File: config.mk
export PLATFORM = ihp-sg13g2
export DESIGN_NAME = rv32i_fetch
export DESIGN_NICKNAME = d
export VERILOG_FILES = /design/src/rtl/rv32i_fetch.sv
export SDC_FILE = /design/constraint.sdc
export NUM_CORES = 1
export LEC_CHECK = 0
export BUFFER_PORTS_ARGS = -buffer_cell sg13g2_buf_1
export CAP_MARGIN = 20
export CORE_MARGIN = 20
export CORE_UTILIZATION = 23
export DETAILED_ROUTE_END_ITERATION = 7
export MAX_ROUTING_LAYER = Metal4
export SLEW_MARGIN = 20
export SYNTH_ARGS = -nofsm -noshare
export SYNTH_HDL_FRONTEND = slang
export SYNTH_SLANG_ARGS = --single-unit
File: constraint.sdc
create_clock -name clk_i -period 12.6 [get_ports clk_i]
set_input_delay 3.78 -clock clk_i [delete_from_list [all_inputs] [get_ports clk_i]]
set_output_delay 3.78 -clock clk_i [all_outputs]
set_load 0.01 [all_outputs]
File: src/rtl/rv32i_fetch.sv
// RV32I instruction fetch stage: one outstanding request to instruction memory,
// a one-word hold buffer for decode stalls, and redirect handling with clear_o.
module rv32i_fetch #(
  parameter int                XLEN         = 32,
  parameter int                ILEN         = 32,
  parameter logic [XLEN-1:0]   RESET_VECTOR = 32'h0000_0000
) (
  input  logic              clk_i,
  input  logic              rst_i,
  input  logic              stall_i,
  input  logic              jump_i,
  input  logic [XLEN-1:0]   jump_target_i,
  output logic              mem_req_o,
  output logic [XLEN-1:0]   mem_addr_o,
  input  logic              mem_ack_i,
  input  logic [ILEN-1:0]   mem_data_i,
  output logic [ILEN-1:0]   instruction_o,
  output logic [XLEN-1:0]   pc_data_o,
  output logic              data_ready_o,
  output logic              clear_o
);

  localparam logic [ILEN-1:0] NOP_WORD = ILEN'(32'h0000_0013);

  typedef enum logic [1:0] {
    IDLE    = 2'd0,
    FETCH   = 2'd1,
    HOLD    = 2'd2,
    DISCARD = 2'd3
  } state_t;

  state_t            state_reg;
  logic [XLEN-1:0]   pc_reg;
  logic [XLEN-1:0]   req_addr_reg;
  logic              mem_req_reg;
  logic [ILEN-1:0]   instr_reg;
  logic [XLEN-1:0]   pc_data_reg;
  logic              data_ready_reg;
  logic              clear_reg;
  logic [ILEN-1:0]   hold_buf_reg;

  logic [XLEN-1:0]   pc_next;
  logic [XLEN-1:0]   target_aligned;

  // Wraps naturally modulo 2^XLEN; redirect targets are forced word-aligned.
  assign pc_next        = pc_reg + XLEN'(4);
  assign target_aligned = jump_target_i & ~XLEN'(3);

  // Invariant: in FETCH a request is always outstanding at req_addr_reg == pc_reg.
  // In DISCARD the request is still at the old address while pc_reg holds the target.
  always_ff @(posedge clk_i or posedge rst_i) begin
    if (rst_i) begin
      state_reg      <= IDLE;
      pc_reg         <= RESET_VECTOR;
      req_addr_reg   <= RESET_VECTOR;
      mem_req_reg    <= 1'b0;
      instr_reg      <= NOP_WORD;
      pc_data_reg    <= '0;
      data_ready_reg <= 1'b0;
      clear_reg      <= 1'b0;
      hold_buf_reg   <= '0;
    end else begin
      data_ready_reg <= 1'b0;
      clear_reg      <= 1'b0;

      case (state_reg)
        IDLE: begin
          state_reg    <= FETCH;
          mem_req_reg  <= 1'b1;
          req_addr_reg <= pc_reg;
        end

        FETCH: begin
          if (jump_i) begin
            pc_reg    <= target_aligned;
            clear_reg <= 1'b1;
            if (mem_ack_i) begin
              req_addr_reg <= target_aligned;
            end else begin
              state_reg <= DISCARD;
            end
          end else if (mem_ack_i) begin
            if (stall_i) begin
              hold_buf_reg <= mem_data_i;
              mem_req_reg  <= 1'b0;
              state_reg    <= HOLD;
            end else begin
              instr_reg      <= mem_data_i;
              pc_data_reg    <= pc_reg;
              data_ready_reg <= 1'b1;
              pc_reg         <= pc_next;
              req_addr_reg   <= pc_next;
            end
          end
        end

        HOLD: begin
          if (jump_i) begin
            pc_reg       <= target_aligned;
            clear_reg    <= 1'b1;
            mem_req_reg  <= 1'b1;
            req_addr_reg <= target_aligned;
            state_reg    <= FETCH;
          end else if (!stall_i) begin
            instr_reg      <= hold_buf_reg;
            pc_data_reg    <= pc_reg;
            data_ready_reg <= 1'b1;
            pc_reg         <= pc_next;
            mem_req_reg    <= 1'b1;
            req_addr_reg   <= pc_next;
            state_reg      <= FETCH;
          end
        end

        DISCARD: begin
          // The stale word is dropped; only the completion of the old request matters.
          if (jump_i) begin
            pc_reg    <= target_aligned;
            clear_reg <= 1'b1;
            if (mem_ack_i) begin
              req_addr_reg <= target_aligned;
              state_reg    <= FETCH;
            end
          end else if (mem_ack_i) begin
            req_addr_reg <= pc_reg;
            state_reg    <= FETCH;
          end
        end

        default: begin
          state_reg <= IDLE;
        end
      endcase
    end
  end

  assign mem_req_o     = mem_req_reg;
  assign mem_addr_o    = req_addr_reg;
  assign instruction_o = instr_reg;
  assign pc_data_o     = pc_data_reg;
  assign data_ready_o  = data_ready_reg;
  assign clear_o       = clear_reg;

endmodule

# Word level (Yosys, flattened, before mapping)
# Index checks and enable logic that the tools add are counted.
op_classes:
  add_sub_neg: 1
  n_eq_ne: 16
  muxes: 46
  bitwise_logic: 1
  reduce_logical: 12
ops:
  columns: ["cell", "count"]
  rows:
  - ["32-bit two-way mux", 21]
  - ["32-bit case mux with 2 select lines", 2]
  - ["32-bit case mux with 4 select lines", 1]
  - ["32-bit case mux with 3 select lines", 1]
  - ["32-bit by 3-bit adder with 32-bit output, second input constant", 1]
  - ["2-bit inequality test, second input constant", 8]
  - ["3-bit inequality test, second input constant", 5]
  - ["2-bit two-way mux", 7]
  - ["1-bit two-way mux", 11]
  - ["5-bit AND reduction", 2]
  - ["2-bit case mux with 4 select lines", 1]
  - ["4-bit AND reduction", 2]
  - ["6-bit AND reduction", 1]
  - ["3-bit nonzero test", 2]
  - ["2-bit == test, second input constant", 2]
  - ["1-bit case mux with 3 select lines", 1]
  - ["3-bit AND reduction", 1]
  - ["3-bit OR reduction", 1]
  - ["2-bit by 1-bit == test with 1-bit output, second input constant", 1]
  - ["2-bit zero test", 1]
  - ["1-bit case mux with 2 select lines", 1]
  - ["2-bit AND reduction", 1]
  - ["2-bit nonzero test", 1]
  - ["1-bit inverter", 1]
totals:
  ff_bits: 165
  input_bits: 69
  out_inout_bits: 99
  elab_cells: 85

# Logic depth before layout (Yosys ltp)
# Gate-level depths: netlist of run 1.
depth:
  depth_word: 5
  ltp_mapped: 10
  mapped_depth_nobuf: 6

# Worst setup path before layout of run 1
# Ideal clock, no wire load.
synth_timing:
  path_type: "input to register"
  startpoint: "in mem_ack_i"
  endpoint: "reg hold_buf_reg[0]"
  setup_ns: 0.122
  arrival_time_ns: 4.704
  required_time_ns: 12.478
  slack_ns: 7.775
  cell_stages: 5
  path_buffers: 2
  path_cell_list: "buf_1 > nand2b_1 > nor3_1 > buf_1 > mux2_1"
synth_between:
  elab_chain_len: 1
synth_lines:
  columns: ["item", "line", "rtl"]
  rows:
  - ["from (decl)", "15", "input logic mem_ack_i,"]
  - ["4-bit AND reduction (no source line)", null, null]
  - ["to (signal assigned)", "84", "hold_buf_reg <= mem_data_i;"]
  - ["to (decl)", "40", "logic [ILEN-1:0] hold_buf_reg;"]
# No other way between the ends.
# A chain may end at the register's enable or synchronous reset.

# Worst setup path in the final report of run 1
layout_timing:
  startpoint: "in jump_i"
  endpoint: "reg instr_reg[15], in the netlist instruction_o[15]"
layout_between:
  elab_chain_len: 2
  elab_cells_between_ends: 3
  classes_between: "eq/ne: 2; reduce/logical: 1"
layout_lines:
  columns: ["item", "line", "rtl"]
  rows:
  - ["from (decl)", "11", "input logic jump_i,"]
  - ["2-bit inequality test (no source line)", null, null]
  - ["6-bit AND reduction (no source line) (*)", null, null]
  - ["to (signal assigned)", "88", "instr_reg <= mem_data_i;"]
  - ["to (signal assigned)", "105", "instr_reg <= hold_buf_reg;"]
  - ["to (decl)", "36", "logic [ILEN-1:0] instr_reg;"]
# Every way passes the cells marked *; elsewhere a longest branch is shown, timed or not.

==> results.md, run 1 <==
- Status: complete, but fails checks
- Failing checks: max-fanout violations
- CP Class: primary input to register
- Worst setup EP type: register
- Grt total ovfl: 0
- CP max stage delay: 0.33 ns
- Critical R2R Launch: pc_reg[2]$_DFFE_PP0P_
- #FFs+latches synth: 161
- Cell breakdown of the critical path: buf_1 > or2_1 > nor2_1 > nand2_1 > inv_1 > buf_1 > buf_1 > mux2_1
- Antenna viol nets, final: 0
- Placed cells: 1075
- Die Span Y: 300 um
- Vias: 7548
- Share of cells above drive strength 1: 4.89%
- P per Cell Area: 99.0 nW/um^2
- Post-Syn Area per Cell: 17.3 sq um
- Total chip power: 1800 uW
- CTS clk-pin slew, worst paths: 0.03 ns
- Startpoint Class: primary input
- Max cap viols: 0
- Worst endpoint data arrival time: 5.75 ns
- Nets: 1195
- Finished Core Util: 27.2%
- Fin crit share: 43.6%
- Max IR drop VDD: 2610 uV
- Clock Path Buffers: 3
- Reg-to-reg endpoint: mem_addr_o[24]$_DFFE_PP0P_
- # clock sinks: 161
- Initial Utilization: 23.3%
- Slew @ Worst Pin: 0.579 ns
- WP buf/inv: 4
- Crit-path max FO: 8
- Final hold vios: 0
- First-pass GRT wire length: 60.7 mm
- Largest net degree at the start of global routing: 17
- Min cycle time layout: 5.50 ns
- CTS Buf Count: 49
- DIE AREA: 90200 sq um
- # DRC: 0
- Hold Path Class: register to register
- Slew Limit Fails: 0
- Clk root buf: buf_8
- Min-delay src: mem_addr_o[0]$_DFFE_PP0P_
- Vias in the first global route: 7866
- # fillers: 4541
- Crit-path leading delay family: buffers and inverters
- WHS Path Cells: 1
- Final wirelength: 41.2 mm
- Setup Total Neg Slack: 0 ns
- Global placement routability congestion: 0.630
- Cell Area, Synth: 15600 sq um
- CP required: 12.85 ns
- Clock latency at the later pin of the worst-skew pair: 0.38 ns
- Max frequency: 0.182 GHz
- Initial antenna violation count: 0
- Die extent in x: 300 um
- Wire length per cell: 36.7 um
- Netlist cell types: 34
- Post-CTS sizing: 0
- LEAKAGE: 3.13 uW
- Setup Skew: 0.0119 ns
- Reg2Reg Depth: 7
- Critical Path Stages: 8
- Syn Inst Count: 901
- Critical path origin: jump_i
- DRT iter0 DRCs: 510
- HPWL after detailed placement: 32.7 mm
- # hold bufs at CTS: 0
- Tap Cells: 0
- Max-fanout violation count: 1
- Area growth syn-to-layout: 16.8%
- GR Util All Layers: 8.28%
- Row cnt: 68
- Reg2reg setup slack: 10.37 ns
- H-tree depth: 5
- Avg Vias per Cell: 6.71
- Final cell count without fillers: 1125
- CTS tree: built
- Port bufs: 163
- Post-CTS setup buffer count: 0
- Cell mode on critical path: buf_1
- Drt first pass iters: 4
- CP max stage cell: nand2_1
- Most common cell after layout, fill and taps aside: buf_1
- Register area share after synthesis: 50.6%
- IO Pins: 168
- Syn. warnings: 1
- Antenna cells: 0
- Core box area: 66900 sq um
- Most frequent cells in the layout: buf_1 (261), dfrbpq_1 (161), o21ai_1 (116)
- Hold Crit Endpoint: mem_addr_o[0]$_DFFE_PP0P_
- Worst rel slew slack: 76.9%
- RSZ-0062 raised after global routing: no
- Setup Viol. Count Final: 0
power by group:
group | switching [uW] | internal [uW]
clock | 180 | 377
combinational | 179 | 124
sequential | 61.5 | 880
total | 420 | 1380
final cells by class:
class,count,area (sq um),area share [%]
clock inverter,1,5.44,0.0299
timing repair buffer,261,1890,10.4
clock buffer,49,1500,8.26
inverter,52,283,1.55
tie,2,14.5,0.0797
multi-input combinational,599,6620,36.4
sequential,161,7890,43.3
synth_stat cells (all sizes together):
cell type	count	area, sq um
a21o	7	88.9
and3	4	50.8
a221oi	21	305
xnor2	16	232
nor2b	2	18.1
dfrbpq	161	7890
nor2	30	221
tielo	1	7.26
buf	88	786
or3	1	12.7
or2	8	72.6
nand4	6	65.3
xor2	4	58.1
o21ai	116	1050
nor3	17	161
or4	2	29.0
nand3	27	245
nor4	8	109
inv	52	283
nand2	91	660
and2	10	92.5
and4	1	14.5
nand2b	13	118
a21oi	50	459
a22oi	60	651
mux2	105	1910
cell families after synthesis:
family | count (synthesis) | synth area share, %
multiplexers | 105 | 12.2
AO/OA/AOI/OAI | 254 | 16.4
flip-flops | 161 | 50.6
buffers and inverters | 140 | 6.86
XOR/XNOR | 20 | 1.86
other | 1 | 0.0466
AND/OR/NAND/NOR | 220 | 12.0
worst max path at each step:
stage	to	slack, ns
after floorplan	clear_o$_DFF_PP0_	5.87
after global placement	instruction_o[11]$_DFFE_PP0P_	6.63
after detailed placement	instruction_o[12]$_DFFE_PP0P_	6.65
after CTS	instruction_o[15]$_DFFE_PP0P_	7.08
after global routing	instruction_o[10]$_DFFE_PP0P_	6.91
final	instruction_o[15]$_DFFE_PP0P_	7.10
per-layer routing:
metal	track usage [%]	routed length, um	vias up
Metal4	0	1290	0
Metal3	9.82	19100	215
Metal1	-	-	3753
Metal2	14.6	20800	3580
Metal5	-	0	-
stage by stage:
| step | hold WS (ns) | setup slack, ns | cell area (sq um) |
|---|---|---|---|
| after global placement | 0.264 | 6.63 | 16700 |
| final | 0.269 | 7.10 | 18200 |
| after floorplan | 0.281 | 5.87 | 15600 |
| after global routing | 0.282 | 6.91 | 18200 |
| after CTS | 0.275 | 7.08 | 18200 |
| after detailed placement | 0.266 | 6.65 | 16700 |
(Power assumes the default switching activity.)
==> run 2, diff against run 1 <==
--- a/config.mk
+++ b/config.mk
@@ -5,6 +5,7 @@
 export SDC_FILE = /design/constraint.sdc
 export NUM_CORES = 1
 export LEC_CHECK = 0
+export ABC_AREA = 1
 export BUFFER_PORTS_ARGS = -buffer_cell sg13g2_buf_1
 export CAP_MARGIN = 20
 export CORE_MARGIN = 20
==> constraint.sdc (replaced) <==
create_clock -name clk_i -period 5.3 [get_ports clk_i]
set_input_delay 1.59 -clock clk_i [delete_from_list [all_inputs] [get_ports clk_i]]
set_output_delay 1.59 -clock clk_i [all_outputs]
set_load 0.01 [all_outputs]
==> results.md, run 2 <==
- Max frequency: 0.311 GHz
- Slew @ Worst Pin: 0.393 ns (-0.186 ns)
- Share of cells above drive strength 1: 4.83% (-0.054 points)
- WP buf/inv: 7 (+3)
- First-pass GRT wire length: 59.5 mm (-2.0%)
- Synth area leaders: dfrbpq_1 (52%), o21ai_1 (11%), nand2_1 (9.2%)
- Top_reg_cell synth: dfrbpq_1
- Max cap viols: 0 (unchanged)
- Clock Path Buffers: 3 (unchanged)
- P per Cell Area: 292 nW/um^2 (+190%)
- Critical Path Stages: 12 (+4)
- Row cnt: 67 (-1.5%)
- Fin crit share: 60.7%
- CP required: 5.55 ns (-7.30 ns)
- Wire length per cell: 31.3 um (-15%)
- Sw Share: 28.9% (+5.6 points)
- Setup Skew: 0.00784 ns (-0.00409 ns)
- Area leader, netlist: dfrbpq_1
- Post-Syn Area per Cell: 14.7 sq um (-15%)
- Status: complete, but fails checks
- Min cycle time layout: 3.22 ns
- Antenna cells: 0 (unchanged)
- Register area share after synthesis: 51.9% (+1.2 points)
- DIE AREA: 88300 sq um (-2.1%)
- Metal4 wire length: 1.71 mm (+33%)
- WHS Path Cells: 1 (unchanged)
- HPWL after detailed placement: 32.6 mm (-0.43%)
- Hold Path Class: register to register
- Final hold vios: 0 (unchanged)
- Drt first pass iters: 4 (unchanged)
- Initial Utilization: 23.4% (+0.080 points)
- Reg2Reg Depth: 17 (+10)
- CP Class: primary input to register
- CTS tree: built
- Post-CTS setup buffer count: 0 (unchanged)
- Failing checks: max-fanout violations
- CTS Buf Count: 49 (unchanged)
- # clock sinks: 161 (unchanged)
- #FFs+latches synth: 161 (unchanged)
- Metal3 wire length: 19.2 mm (+0.50%)
- Max IR drop VDD: 7850 uV (+200%)
- Most common cell after layout, fill and taps aside: buf_1
- Int Pwr: 3800 uW (+180%)
- Avg Vias per Cell: 6.21 (-7.4%)
- Post-CTS sizing: 0 (unchanged)
- Logic gate share of total power: 25.6% (+8.8 points)
- # hold bufs at CTS: 0 (unchanged)
- Most numerous cell in the Yosys netlist: nand2_1
- Clock power share: 24.8% (-6.2 points)
- RSZ-0062 raised after global routing: no
- Part of the power in registers: 49.6% (-2.6 points)
- GR Util All Layers: 8.23% (-0.043 points)
- Cell breakdown of the critical path: buf_1 > nor2_1 > nand2_1 > inv_1 > nand2_1 > buf_2 > buf_1 > buf_1 > buf_1 > buf_1 > nand2_1 > o21ai_1
- Port bufs: 163 (unchanged)
- Crit-path leading delay family: buffers and inverters
- Setup Total Neg Slack: 0 ns (unchanged)
- Largest net degree at the start of global routing: 17 (unchanged)
- Core box area: 65000 sq um (-2.7%)
- CTS clk-pin slew, worst paths: 0.03 ns (about the same)
- CP max stage delay: 0.30 ns (-0.03 ns)
- Most frequent cells in the layout: buf_1 (286), nand2_1 (192), o21ai_1 (189)
- H-tree depth: 5 (unchanged)
- Clock latency at the later pin of the worst-skew pair: 0.38 ns (about the same)
- Grt total ovfl: 0 (unchanged)
- Cell mode on critical path: buf_1
- Commonest cells post-synth: nand2_1 (192), o21ai_1 (189), dfrbpq_1 (161)
- Startpoint Class: primary input
- Die Span Y: 297 um (-1.1%)
- Max-fanout violation count: 1 (unchanged)
- Setup Viol. Count Final: 0 (unchanged)
- Cell Area, Synth: 15200 sq um (-2.4%)
- Syn Inst Count: 1034 (+15%)
- # DRC: 0 (unchanged)
- Netlist cell types: 26 (-24%)
- DRT iter0 DRCs: 429 (-16%)
- Worst setup EP type: register
- CP max stage cell: nand2_1
- Tap Cells: 0 (unchanged)
- Syn. warnings: 1 (unchanged)
- Die extent in x: 297 um (-1.1%)
- Slew Limit Fails: 0 (unchanged)
- NetSw: 1540 uW (+270%)
- Crit-path max FO: 8 (unchanged)
- Routed Metal2 length: 19.9 mm (-4.7%)
- Vias: 8097 (+7.3%)
- LEAKAGE: 3.00 uW (-4.3%)
- Area growth syn-to-layout: 20.4%
- Nets: 1373 (+15%)
- Antenna viol nets, final: 0 (unchanged)
- Final cell count without fillers: 1303 (+16%)
- Worst rel slew slack: 84.3% (+7.4 points)
- Vias in the first global route: 8077 (+2.7%)
- # fillers: 4460 (-1.8%)
- Global placement routability congestion: 0.662 (+5.0%)
- IO Pins: 168 (unchanged)
- Clk root buf: buf_8
- Synth top area share: 51.9% (+1.2 points)
- Initial antenna violation count: 0 (unchanged)
- Placed cells: 1253 (+17%)
- Final wirelength: 40.8 mm (-1.1%)
- Worst endpoint data arrival time: 3.47 ns (-2.28 ns)
-- run 2: cell type report --
class	count	area (sq um)	share of cell area (%)
clock inverters	1	5.44	0.0297
clock buffers	49	1500	8.21
multi-input cells	671	6090	33.3
repair buffers	287	2080	11.4
tie cells	2	14.5	0.0793
inverters	132	722	3.94
flip-flops and latches	161	7890	43.1
-- run 2: path summary, 6_finish.rpt --
path / startpoint / end / slack (ns)
worst min-delay path: mem_addr_o[0]$_DFFE_PP0P_ / mem_addr_o[0]$_DFFE_PP0P_ / 0.27
worst max-delay path: jump_i / instruction_o[13]$_DFFE_PP0P_ / 2.08
worst max register to register: pc_reg[3]$_DFFE_PP0P_ / pc_reg[31]$_DFFE_PP0P_ / 2.28
worst min register to register: mem_addr_o[0]$_DFFE_PP0P_ / mem_addr_o[0]$_DFFE_PP0P_ / 0.27
max in group asynchronous: rst_i / instruction_o[4]$_DFFE_PP1P_ / 2.77
min in group asynchronous: rst_i / pc_data_o[2]$_DFFE_PP0P_ / 1.73
-- run 2: power by group through the flow --
stage	clock network (uW)	registers (uW)	logic, uW
2_1_floorplan	0	2700	754
3_3_place_gp	0	2650	1360
3_5_place_dp	0	2670	1380
4_1_cts	1340	2660	1390
5_1_grt	1390	2700	1540
6_report	1330	2650	1370
-- run 2: per-layer routing --
layer	vias to the layer above	global-route usage, %	share of wire, %
Metal5	-	-	0
Metal4	0	0.193	4.2
Metal3	263	10.1	47
Metal2	3716	13.9	49
Metal1	4118	-	-
-- run 2: through the flow --
step	utilization [%]	hold WS, ns	instance area [sq um]	worst slack (ns)	total power [uW]
after CTS	28.2	0.274	18300	2.07	5380
after detailed placement	25.8	0.264	16800	1.66	4040
after floorplan	-	0.279	15200	0.762	3450
after global placement	25.8	0.267	16800	1.69	4010
final	28.2	0.271	18300	2.08	5340
after global routing	28.2	0.289	18300	1.86	5630
-- run 2: cells by family (layout without fill, tap and decap cells) --
family | after synthesis | count (layout) | share of synthesized area [%]
other cells | 1 | 2 | 0.0477
flops | 161 | 161 | 51.9
xor+xnor | 19 | 19 | 1.81
buf+inv | 201 | 469 | 8.04
compound gates | 331 | 331 | 21.4
simple gates | 321 | 321 | 16.8
